===== src/rtl/delay_tick_monitor.sv =====
// Monitors the sig pulse train from the upstream delay counter, checks spacing
// and status-line invariants, and buffers valid ticks for a req/ack consumer.
module delay_tick_monitor #(
  parameter int N     = 20000,
  parameter int CBITS = 15,
  parameter int DEPTH = 4,
  parameter int PW    = 3,
  parameter int IDW   = 8
) (
  input  logic           clk,
  input  logic           rst,
  input  logic           en,
  input  logic           sig,
  input  logic           flg,
  input  logic           err,
  input  logic           ack,
  output logic           req,
  output logic [IDW-1:0] tick_id,
  output logic [PW-1:0]  pend,
  output logic           locked,
  output logic           ovf,
  output logic           fault,
  output logic [1:0]     fault_code
);

  typedef enum logic [1:0] {IDLE, SYNC, RUN, FAULT} state_t;

  localparam logic [CBITS-1:0] GAP_LAST   = CBITS'(N);
  localparam logic [PW-1:0]    PEND_MAX   = PW'(DEPTH);
  localparam logic [1:0]       CODE_NONE  = 2'd0;
  localparam logic [1:0]       CODE_SHORT = 2'd1;
  localparam logic [1:0]       CODE_TMO   = 2'd2;
  localparam logic [1:0]       CODE_PROTO = 2'd3;

  state_t           state, state_nxt;
  logic [CBITS-1:0] gcnt, gcnt_nxt;
  logic [1:0]       code_nxt;
  logic             push, pop, proto_bad;

  assign req    = (pend != '0);
  assign locked = (state == RUN);
  assign fault  = (state == FAULT);
  // Pops are suppressed while disabled so tick_id holds across an en drop.
  assign pop    = req && ack && en;

  always_comb begin
    state_nxt = state;
    gcnt_nxt  = gcnt;
    code_nxt  = fault_code;
    push      = 1'b0;
    proto_bad = err || (sig == flg);
    if (!en) begin
      state_nxt = IDLE;
      gcnt_nxt  = '0;
      code_nxt  = CODE_NONE;
    end else begin
      case (state)
        IDLE: state_nxt = SYNC;
        SYNC: begin
          if (proto_bad) begin
            state_nxt = FAULT;
            code_nxt  = CODE_PROTO;
          end else if (sig) begin
            state_nxt = RUN;
            gcnt_nxt  = '0;
            push      = 1'b1;
          end
        end
        RUN: begin
          // Protocol errors outrank the period checks in the same cycle.
          if (proto_bad) begin
            state_nxt = FAULT;
            code_nxt  = CODE_PROTO;
          end else if (sig) begin
            if (gcnt == GAP_LAST) begin
              gcnt_nxt = '0;
              push     = 1'b1;
            end else begin
              state_nxt = FAULT;
              code_nxt  = CODE_SHORT;
            end
          end else if (gcnt == GAP_LAST) begin
            state_nxt = FAULT;
            code_nxt  = CODE_TMO;
          end else begin
            gcnt_nxt = gcnt + 1'b1;
          end
        end
        FAULT: ;
        default: state_nxt = IDLE;
      endcase
    end
  end

  always_ff @(posedge clk or negedge rst) begin
    if (!rst) begin
      state      <= IDLE;
      gcnt       <= '0;
      fault_code <= CODE_NONE;
    end else begin
      state      <= state_nxt;
      gcnt       <= gcnt_nxt;
      fault_code <= code_nxt;
    end
  end

  // A simultaneous push and pop cancels out, so a full buffer never overflows then.
  always_ff @(posedge clk or negedge rst) begin
    if (!rst) begin
      pend    <= '0;
      ovf     <= 1'b0;
      tick_id <= '0;
    end else begin
      if (!en) begin
        pend <= '0;
        ovf  <= 1'b0;
      end else if (push && !pop) begin
        if (pend < PEND_MAX) pend <= pend + 1'b1;
        else                 ovf  <= 1'b1;
      end else if (pop && !push) begin
        pend <= pend - 1'b1;
      end
      if (pop) tick_id <= tick_id + 1'b1;
    end
  end

  a_code_iff_fault: assert property (@(posedge clk) disable iff (!rst)
    (fault_code == CODE_NONE) == !fault);
  a_pend_bound: assert property (@(posedge clk) disable iff (!rst)
    pend <= PEND_MAX);

endmodule


===== config.mk =====
export PLATFORM = ihp-sg13g2
export DESIGN_NAME = delay_tick_monitor
export DESIGN_NICKNAME = d
export VERILOG_FILES = /design/src/rtl/delay_tick_monitor.sv
export SDC_FILE = /design/constraint.sdc
export NUM_CORES = 1
export LEC_CHECK = 0
export BUFFER_PORTS_ARGS = -buffer_cell sg13g2_buf_1
export CORE_MARGIN = 25
export CORE_UTILIZATION = 52
export CTS_BUF_LIST = sg13g2_buf_16
export DETAILED_ROUTE_END_ITERATION = 7
export PLACE_DENSITY = 0.77
export SYNTH_ARGS = -nofsm -noshare
export SYNTH_HDL_FRONTEND = slang
export SYNTH_SLANG_ARGS = --single-unit

===== constraint.sdc =====
create_clock -name clk -period 1.48 [get_ports clk]
set_clock_uncertainty 0.15 [all_clocks]
set_input_delay 0.296 -clock clk [delete_from_list [all_inputs] [get_ports clk]]
set_output_delay 0.296 -clock clk [all_outputs]
set_load 0.01 [all_outputs]

===== ihp-sg13g2_excerpts/config.mk =====
# From ihp-sg13g2/config.mk (excerpt)
# The design's config.mk overrides what is set with ?=.
export DONT_USE_CELLS += \
sg13g2_lgcp_1 \
sg13g2_sighold \
sg13g2_slgcp_1 \
sg13g2_dfrbp_2
export IO_PLACER_V ?= Metal2
export IO_PLACER_H ?= Metal3
export MIN_ROUTING_LAYER    ?= Metal2
export MAX_ROUTING_LAYER    ?= Metal5

===== ihp-sg13g2_excerpts/tech.lef =====
# From ihp-sg13g2/lef/sg13g2_tech.lef (excerpt)
LAYER Metal2
  TYPE ROUTING ;
  DIRECTION VERTICAL ;
  PITCH 0.48 ;
  WIDTH 0.20 ;
END Metal2
LAYER Metal3
  TYPE ROUTING ;
  DIRECTION HORIZONTAL ;
  PITCH 0.42 ;
  WIDTH 0.20 ;
END Metal3
LAYER Metal4
  TYPE ROUTING ;
  DIRECTION VERTICAL ;
  PITCH 0.48 ;
  WIDTH 0.20 ;
END Metal4
LAYER Metal5
  TYPE ROUTING ;
  DIRECTION HORIZONTAL ;
  PITCH 0.42 ;
  WIDTH 0.20 ;
END Metal5
# From ihp-sg13g2/lef/sg13g2_stdcell.lef (excerpt)
SITE CoreSite
  CLASS CORE ;
  SIZE 0.48 BY 3.78 ;
END CoreSite

===== ihp-sg13g2_excerpts/setRC.tcl =====
# From ihp-sg13g2/setRC.tcl (excerpt)
# Resistance in kohm and capacitance in pF, per um of wire. Final timing uses extracted values instead.
set_layer_rc -layer Metal2 -resistance 2.53519E-03 -capacitance 1.69121E-04
set_layer_rc -layer Metal3 -resistance 1.54329E-03 -capacitance 1.82832E-04
set_layer_rc -layer Metal4 -resistance 6.31424E-04 -capacitance 1.66454E-04
set_layer_rc -layer Metal5 -resistance 6.84051E-04 -capacitance 8.57431E-05
set_wire_rc -signal -resistance 2.07259E-03 -capacitance 1.73072E-04
set_wire_rc -clock -resistance 2.48603E-03 -capacitance 1.44812E-04

===== ihp-sg13g2_excerpts/cells.lib =====
/* Excerpt of the cell library that the flow read, with its values unchanged. Cells: for some kinds
   of gate, the type with the most instances after synthesis. Some cells of the worst setup path
   after synthesis are included. Some of that path's arcs have their delay table, with only the
   index points near the path's slews and loads. Of an arc's conditions, only those that set its
   delay on the path are kept. Everything else is left out. */
/* ihp-sg13g2/lib/sg13g2_stdcell_typ_1p20V_25C.lib */
library (sg13g2_stdcell_typ_1p20V_25C) {
  delay_model : table_lookup;
  capacitive_load_unit (1,pf);
  leakage_power_unit : "1pW";
  time_unit : "1ns";
  voltage_unit : "1V";
  nom_temperature : 25;
  nom_voltage : 1.2;
  operating_conditions (sg13g2_stdcell_typ_1p20V_25C) {
    process : 1;
    temperature : 25;
    voltage : 1.2;
  }
  lu_table_template (TIMING_DELAY_7x7ds1) {
    variable_1 : input_net_transition;
    variable_2 : total_output_net_capacitance;
  }
  cell (sg13g2_dfrbpq_1) {
    area : 48.9888;
    cell_leakage_power : 510.516;
    pin (Q) {
      direction : "output";
      function : "IQ";
      timing () {
        related_pin : "CLK";
        timing_sense : non_unate;
        timing_type : rising_edge;
        cell_fall (TIMING_DELAY_7x7ds1) {
          index_1 ("0.0186, 0.0966");
          index_2 ("0.001, 0.0234, 0.039, 0.0648");
          values ( \
            "0.154285, 0.209118, 0.243731, 0.300859", \
            "0.191894, 0.246853, 0.281603, 0.338701" \
          );
        }
      }
    }
    pin (CLK) {
      direction : "input";
      capacitance : 0.00276968;
    }
    pin (D) {
      direction : "input";
      capacitance : 0.00141962;
    }
    pin (RESET_B) {
      direction : "input";
      capacitance : 0.00508666;
    }
    ff (IQ,IQN) {
      clear : "RESET_B'";
      clocked_on : "CLK";
      next_state : "D";
    }
  }
  cell (sg13g2_inv_1) {
    area : 5.4432;
    cell_leakage_power : 63.0032;
    pin (Y) {
      direction : "output";
      function : "!(A)";
    }
    pin (A) {
      direction : "input";
      capacitance : 0.00286745;
    }
  }
  cell (sg13g2_mux2_1) {
    area : 18.144;
    pin (X) {
      direction : "output";
      function : "(!S*A0)+(S*A1)";
      timing () {
        related_pin : "S";
        timing_sense : negative_unate;
        timing_type : combinational;
        when : "(A0 * !A1)";
        cell_rise (TIMING_DELAY_7x7ds1) {
          index_1 ("0.0186, 0.0966, 0.174");
          index_2 ("0.001, 0.0234");
          values ( \
            "0.115562, 0.184804", \
            "0.148863, 0.218209", \
            "0.169573, 0.238893" \
          );
        }
        cell_fall (TIMING_DELAY_7x7ds1) {
          index_1 ("0.0186, 0.0966");
          index_2 ("0.001, 0.0234");
          values ( \
            "0.138607, 0.204684", \
            "0.171992, 0.237997" \
          );
        }
      }
    }
    pin (A0) {
      direction : "input";
      capacitance : 0.00278055;
    }
    pin (A1) {
      direction : "input";
      capacitance : 0.00288461;
    }
    pin (S) {
      direction : "input";
      capacitance : 0.00505031;
    }
  }
  cell (sg13g2_nand2_1) {
    area : 7.2576;
    cell_leakage_power : 81.2456;
    pin (Y) {
      direction : "output";
      function : "!(A*B)";
    }
    pin (A) {
      direction : "input";
      capacitance : 0.00288593;
    }
    pin (B) {
      direction : "input";
      capacitance : 0.00297812;
    }
  }
  cell (sg13g2_nand4_1) {
    area : 10.8864;
    pin (Y) {
      direction : "output";
      function : "!(A*B*C*D)";
      timing () {
        related_pin : "D";
        timing_sense : negative_unate;
        timing_type : combinational;
        cell_fall (TIMING_DELAY_7x7ds1) {
          index_1 ("0.0966, 0.174, 0.3294");
          index_2 ("0.001, 0.0234");
          values ( \
            "0.108794, 0.289985", \
            "0.1265, 0.313436", \
            "0.15249, 0.354015" \
          );
        }
      }
    }
    pin (A) {
      direction : "input";
      capacitance : 0.00287103;
    }
    pin (B) {
      direction : "input";
      capacitance : 0.00301034;
    }
    pin (C) {
      direction : "input";
      capacitance : 0.00302907;
    }
    pin (D) {
      direction : "input";
      capacitance : 0.00299934;
    }
  }
  cell (sg13g2_nor2_1) {
    area : 7.2576;
    cell_leakage_power : 82.9235;
    pin (Y) {
      direction : "output";
      function : "!(A+B)";
    }
    pin (A) {
      direction : "input";
      capacitance : 0.00304068;
    }
    pin (B) {
      direction : "input";
      capacitance : 0.00291906;
    }
  }
  cell (sg13g2_nor3_2) {
    area : 16.3296;
    pin (Y) {
      direction : "output";
      function : "!(A+B+C)";
      timing () {
        related_pin : "B";
        timing_sense : negative_unate;
        timing_type : combinational;
        cell_rise (TIMING_DELAY_7x7ds1) {
          index_1 ("0.174, 0.3294");
          index_2 ("0.001, 0.0468");
          values ( \
            "0.103805, 0.324675", \
            "0.121817, 0.374676" \
          );
        }
      }
    }
    pin (A) {
      direction : "input";
      capacitance : 0.00575969;
    }
    pin (B) {
      direction : "input";
      capacitance : 0.0057518;
    }
    pin (C) {
      direction : "input";
      capacitance : 0.00557185;
    }
  }
  cell (sg13g2_o21ai_1) {
    area : 9.072;
    pin (Y) {
      direction : "output";
      function : "!((A1+A2)*B1)";
      timing () {
        related_pin : "A2";
        timing_sense : negative_unate;
        timing_type : combinational;
        cell_fall (TIMING_DELAY_7x7ds1) {
          index_1 ("0.0966, 0.174");
          index_2 ("0.001, 0.0234");
          values ( \
            "0.0625656, 0.168741", \
            "0.0752713, 0.197652" \
          );
        }
      }
    }
    pin (A1) {
      direction : "input";
      capacitance : 0.00337155;
    }
    pin (A2) {
      direction : "input";
      capacitance : 0.0033406;
    }
    pin (B1) {
      direction : "input";
      capacitance : 0.00320963;
    }
  }
  cell (sg13g2_xnor2_1) {
    area : 14.5152;
    cell_leakage_power : 194.767;
    pin (Y) {
      direction : "output";
      function : "!(A^B)";
    }
    pin (A) {
      direction : "input";
      capacitance : 0.00562179;
    }
    pin (B) {
      direction : "input";
      capacitance : 0.00508831;
    }
  }
}

# Cells and area after synthesis, for the excerpt's cell types
[synth_cells_by_type]
columns = ["cell_type", "n", "area_um2"]
rows = [
  ["dfrbpq_1", 31, 1518.7],
  ["nor2_1", 22, 159.7],
  ["xnor2_1", 19, 275.8],
  ["inv_1", 13, 70.8],
  ["nand2_1", 12, 87.1],
  ["o21ai_1", 11, 99.8],
  ["nand4_1", 10, 108.9],
  ["mux2_1", 5, 90.7],
  ["nor3_2", 1, 16.3],
  ["other types (22)", 81, 840.0],
  ["total", 205, 3267.7],
]

# Worst setup path after synthesis, arc by arc
# No wires, ideal clock.
[synth_launch]
path_kind = "register -> register"
launch_clock_arrival_ns = 0.0000
[synth_arcs]
columns = ["cell_type", "pins", "edges", "input_slew_ns", "output_load_pF", "arc_delay_ns"]
rows = [
  ["dfrbpq_1", "CLK to Q", "rise to fall", 0.0000, 0.0284, 0.2113],
  ["nor4_2", "B to Y", "fall to rise", 0.0937, 0.0057, 0.1590],
  ["nand4_1", "D to Y", "rise to fall", 0.1136, 0.0151, 0.2277],
  ["nor3_2", "B to Y", "fall to rise", 0.2003, 0.0065, 0.1342],
  ["o21ai_1", "A2 to Y", "rise to fall", 0.0972, 0.0177, 0.1419],
  ["mux2_1", "S to X", "fall to rise", 0.1263, 0.0051, 0.1695],
  ["mux2_1", "S to X", "rise to fall", 0.0402, 0.0014, 0.1491],
]
[synth_capture]
arrival_time_ns = 1.1928
t_required_ns = 1.2082
path_slack_ns = 0.0154

==> results.md <==
* **pin count of the biggest net entering global routing** 9
* **Worst Setup End Kind** register
* **number of instances in the placed design** 271
* **share of synthesized area occupied by flip-flops and latches** 0.4647
* **Leak** 129.7 nW
* **Routability Congestion** 0.4600
* **cell with the most instances after synthesis** dfrbpq_1
* **synthesis-to-finish area growth** 33.15%
* **crit path time final** 1.441 ns
* **largest family of logic cells by synthesized area** simple AND/OR/NAND/NOR gates
* **die boundary width** 129.3 um
* **antenna violations before repair** 0
* **Initial Util** 0.5491
* **final global-route overflow total** 0
* **predominant post-synthesis flop cell** dfrbpq_1
* **startpoint type of the worst setup path** register
* **buffers added on ports** 23
* **post-detailed-routing wire length** 6554 um
* **Metal3 routing resource usage after global routing** 0.08160
* **detailed-route via count** 1,726
* **Highest Clock Rate** 694.0 MHz
* **Critical Setup Path Class** reg2reg
* **pwr/cell area** 582.0 mW/mm2
* **stage delay of the slowest cell on the critical path** 0.23 ns
* **Diodes inserted** 0
* **clock-pin slew reported for the worst setup and hold paths after clock tree synthesis** 0.02 ns
* **largest fanout on the critical path** 5
* **sink count of the clock tree** 31
* **synthesized flop and latch total** 31
* **Avg Synthesized Cell Area** 15.94 um2
* **wire length on Metal4** 292 um
* **Worst path slowest cell** dfrbpq_1
* **Metal2 wire length** 3641 um
* **detailed-routing iteration count for the pre-antenna-repair pass** 4
* **number of remaining DRC errors** 0
* **CTS tree** built
* **cells after synthesis** 205
* **maximum capacitance violations** 0
* **post-synthesis xor/xnor area fraction** 0.09328
* **slew margin rel.** 0.8948
* **synthesized-area fraction occupied by ao, oa, aoi and oai cells** 0.05885
* **busiest layer in global routing** Metal2
* **Die Y** 129.3 um
* **wire per inst** 23.24 um
* **core box area** 0.005951 mm2
* **Final #Nets** 290
* **required time at the worst-slack endpoint** 1.37 ns
* **fin cells** 282
* **global routing Metal2 resource utilization** 0.1508
* **total of fill cells in the finished design** 267
* **DR vias/cell** 6.121
* **Max clock buf depth** 2
* **standard-cell row count** 20
* **clock tree root buffer cell** buf_16
* **Metal3 routed wirelength** 2609 um
* **post-synthesis net count** 212
* **well tap count** 0
* **final setup violation count** 0
* **post-route ant nets** 0
* **worst vdd ir** 11,980 uV
* **total die area** 0.01671 mm2
* **Final Core Density** 0.7311
* **simple-gate area share of the yosys netlist** 0.3148
* **worst hold path type** reg2reg
* **max-slew violations** 0
* **worst endpoint data arrival time** 1.33 ns
* **global routing usage summed across all routing layers** 0.05604
* **DP Wirelength** 4713 um
* **multiplexer share of the synthesized area** 0.02776
* **RSZ-0062 raised after global routing** true
* **number of max-fanout violations in the final report** 0
* **Syn. warnings** 1
* **Worst Max-Slew Pin Slew** 0.2637 ns
* **global-route wire length before repair** 10,270 um
* **fraction of the cycle the final worst path needs** 0.9736
* **cell-by-cell listing of the critical path** and4_1, and3_1, nand4_1, nor4_2, xnor2_1, nor2_1
* **Inserted Clock Buffers** 9
* **latest clock arrival within the worst-skew pair** 0.16 ns
* **top cell type's share of synthesized area** 0.4647
* **Netlist cell types** 31
* **outcome** finished, final reports clean
* **I/O pin count** 24
* **ranking of synthesized cells by area** dfrbpq_1 46%, xnor2_1 8.4%, nor4_1 5.3%, nor2_1 4.9%, nand4_1 3.3%
* **Starting DRT DRC Count** 125
* **global-route track usage on Metal4** 0
* **layout cell share with drive strength beyond 1** 0.1454
* **via count of the first global-routing pass** 1,714
* **cell taking the most area after synthesis** dfrbpq_1
* **CTS H-Tree Depth** 3
* **Synth top cells by count** 31 x dfrbpq_1, 22 x nor2_1, 19 x xnor2_1
* **post-synthesis instance area** 0.003268 mm2
* **number of hold violations in the final report** 0
final cells by class:
cell class,instances,area (um2),area share
Sequential cell,31,1524,0.3503
Clock inverter,1,5.443,0.001251
Multi-Input combinational cell,154,1751,0.4024
Clock buffer,9,408.2,0.09383
Timing Repair Buffer,74,589.7,0.1355
Inverter,13,72.58,0.01668
power breakdown:
group / total [W] / switching [W] / internal, W
Combinational: 0.000145 / 0.0000845 / 0.0000605
Sequential: 0.00120 / 0.0000232 / 0.00118
Clock: 0.00118 / 0.000301 / 0.000882
per-stage QoR:
step / area, um2 / TNS [ns] / setup WS, ns / total power (W) / hold slack (ns)
finish: 4351 / 0 / 0.03906 / 0.002532 / 0.1289
global route: 4351 / -0.2153 / -0.04718 / 0.002603 / 0.1516
CTS: 4186 / 0 / 0.01061 / 0.002542 / 0.1367
detailed placement: 3772 / -0.2305 / -0.05534 / 0.001352 / 0.1298
global placement: 3772 / -0.06207 / -0.01561 / 0.001348 / 0.1206
floorplan: 3268 / 0 / 0.01544 / 0.001278 / 0.1353
cells in the final DEF (no fill, tap or decap), types with 7 or more instances in the layout:
master	n
buf_1	65
dfrbpq_1	28
nor2_1	21
xnor2_1	19
inv_1	13
nor4_2	11
o21ai_1	11
nand4_1	10
nand2_1	10
nand3_1	9
buf_16	9
and2_1	8
nand2b_1	8
nor3_1	7
registers in the layout, summed over array words and instances (netlist names):
signal,cells
fault_code,2
state,2
ovf,1
tick_id,8
gcnt,15
pend,3
critical path, delay by kind of cell, from the launching register on:
family        cells  cell delay (ns)
xor+xnor          1             0.13
simple gates      5             0.82
flops             1             0.23
final timing paths:
kind                                 start          to  slack [ns]  depth (start not counted)
worst max-delay path               gcnt[5]    gcnt[11]        0.04                          6
worst min-delay path            tick_id[7]  tick_id[7]        0.13                          1
worst max register to register     gcnt[5]    gcnt[11]        0.04                          6
worst min register to register  tick_id[7]  tick_id[7]        0.13                          1
max in group asynchronous              rst     gcnt[5]        0.61                          2
min in group asynchronous              rst  tick_id[5]        0.40                          2
kinds of logic after synthesis:
group                     count (synthesis)
and+or+nand+nor                         108
DFF                                      31
xor gates and xnor gates                 21
AOI/OAI and AO/OA                        20
buffers and inverters                    20
muxes                                     5
repair_timing:
item / 4_1_cts / 5_1_grt
hold buffers: 0 / 0
setup buffers: 0 / 1
gates resized for setup: 0 / 25
endpoints found under the setup margin: 0 / 20
metal layers:
layer | vias up | part of all wire
Metal1 | 899 | -
Metal2 | 773 | 0.56
Metal3 | 52 | 0.40
Metal4 | 2 | 0.045
Metal5 | - | 0.0017
No activity file was read; power rests on OpenSTA's default activity.
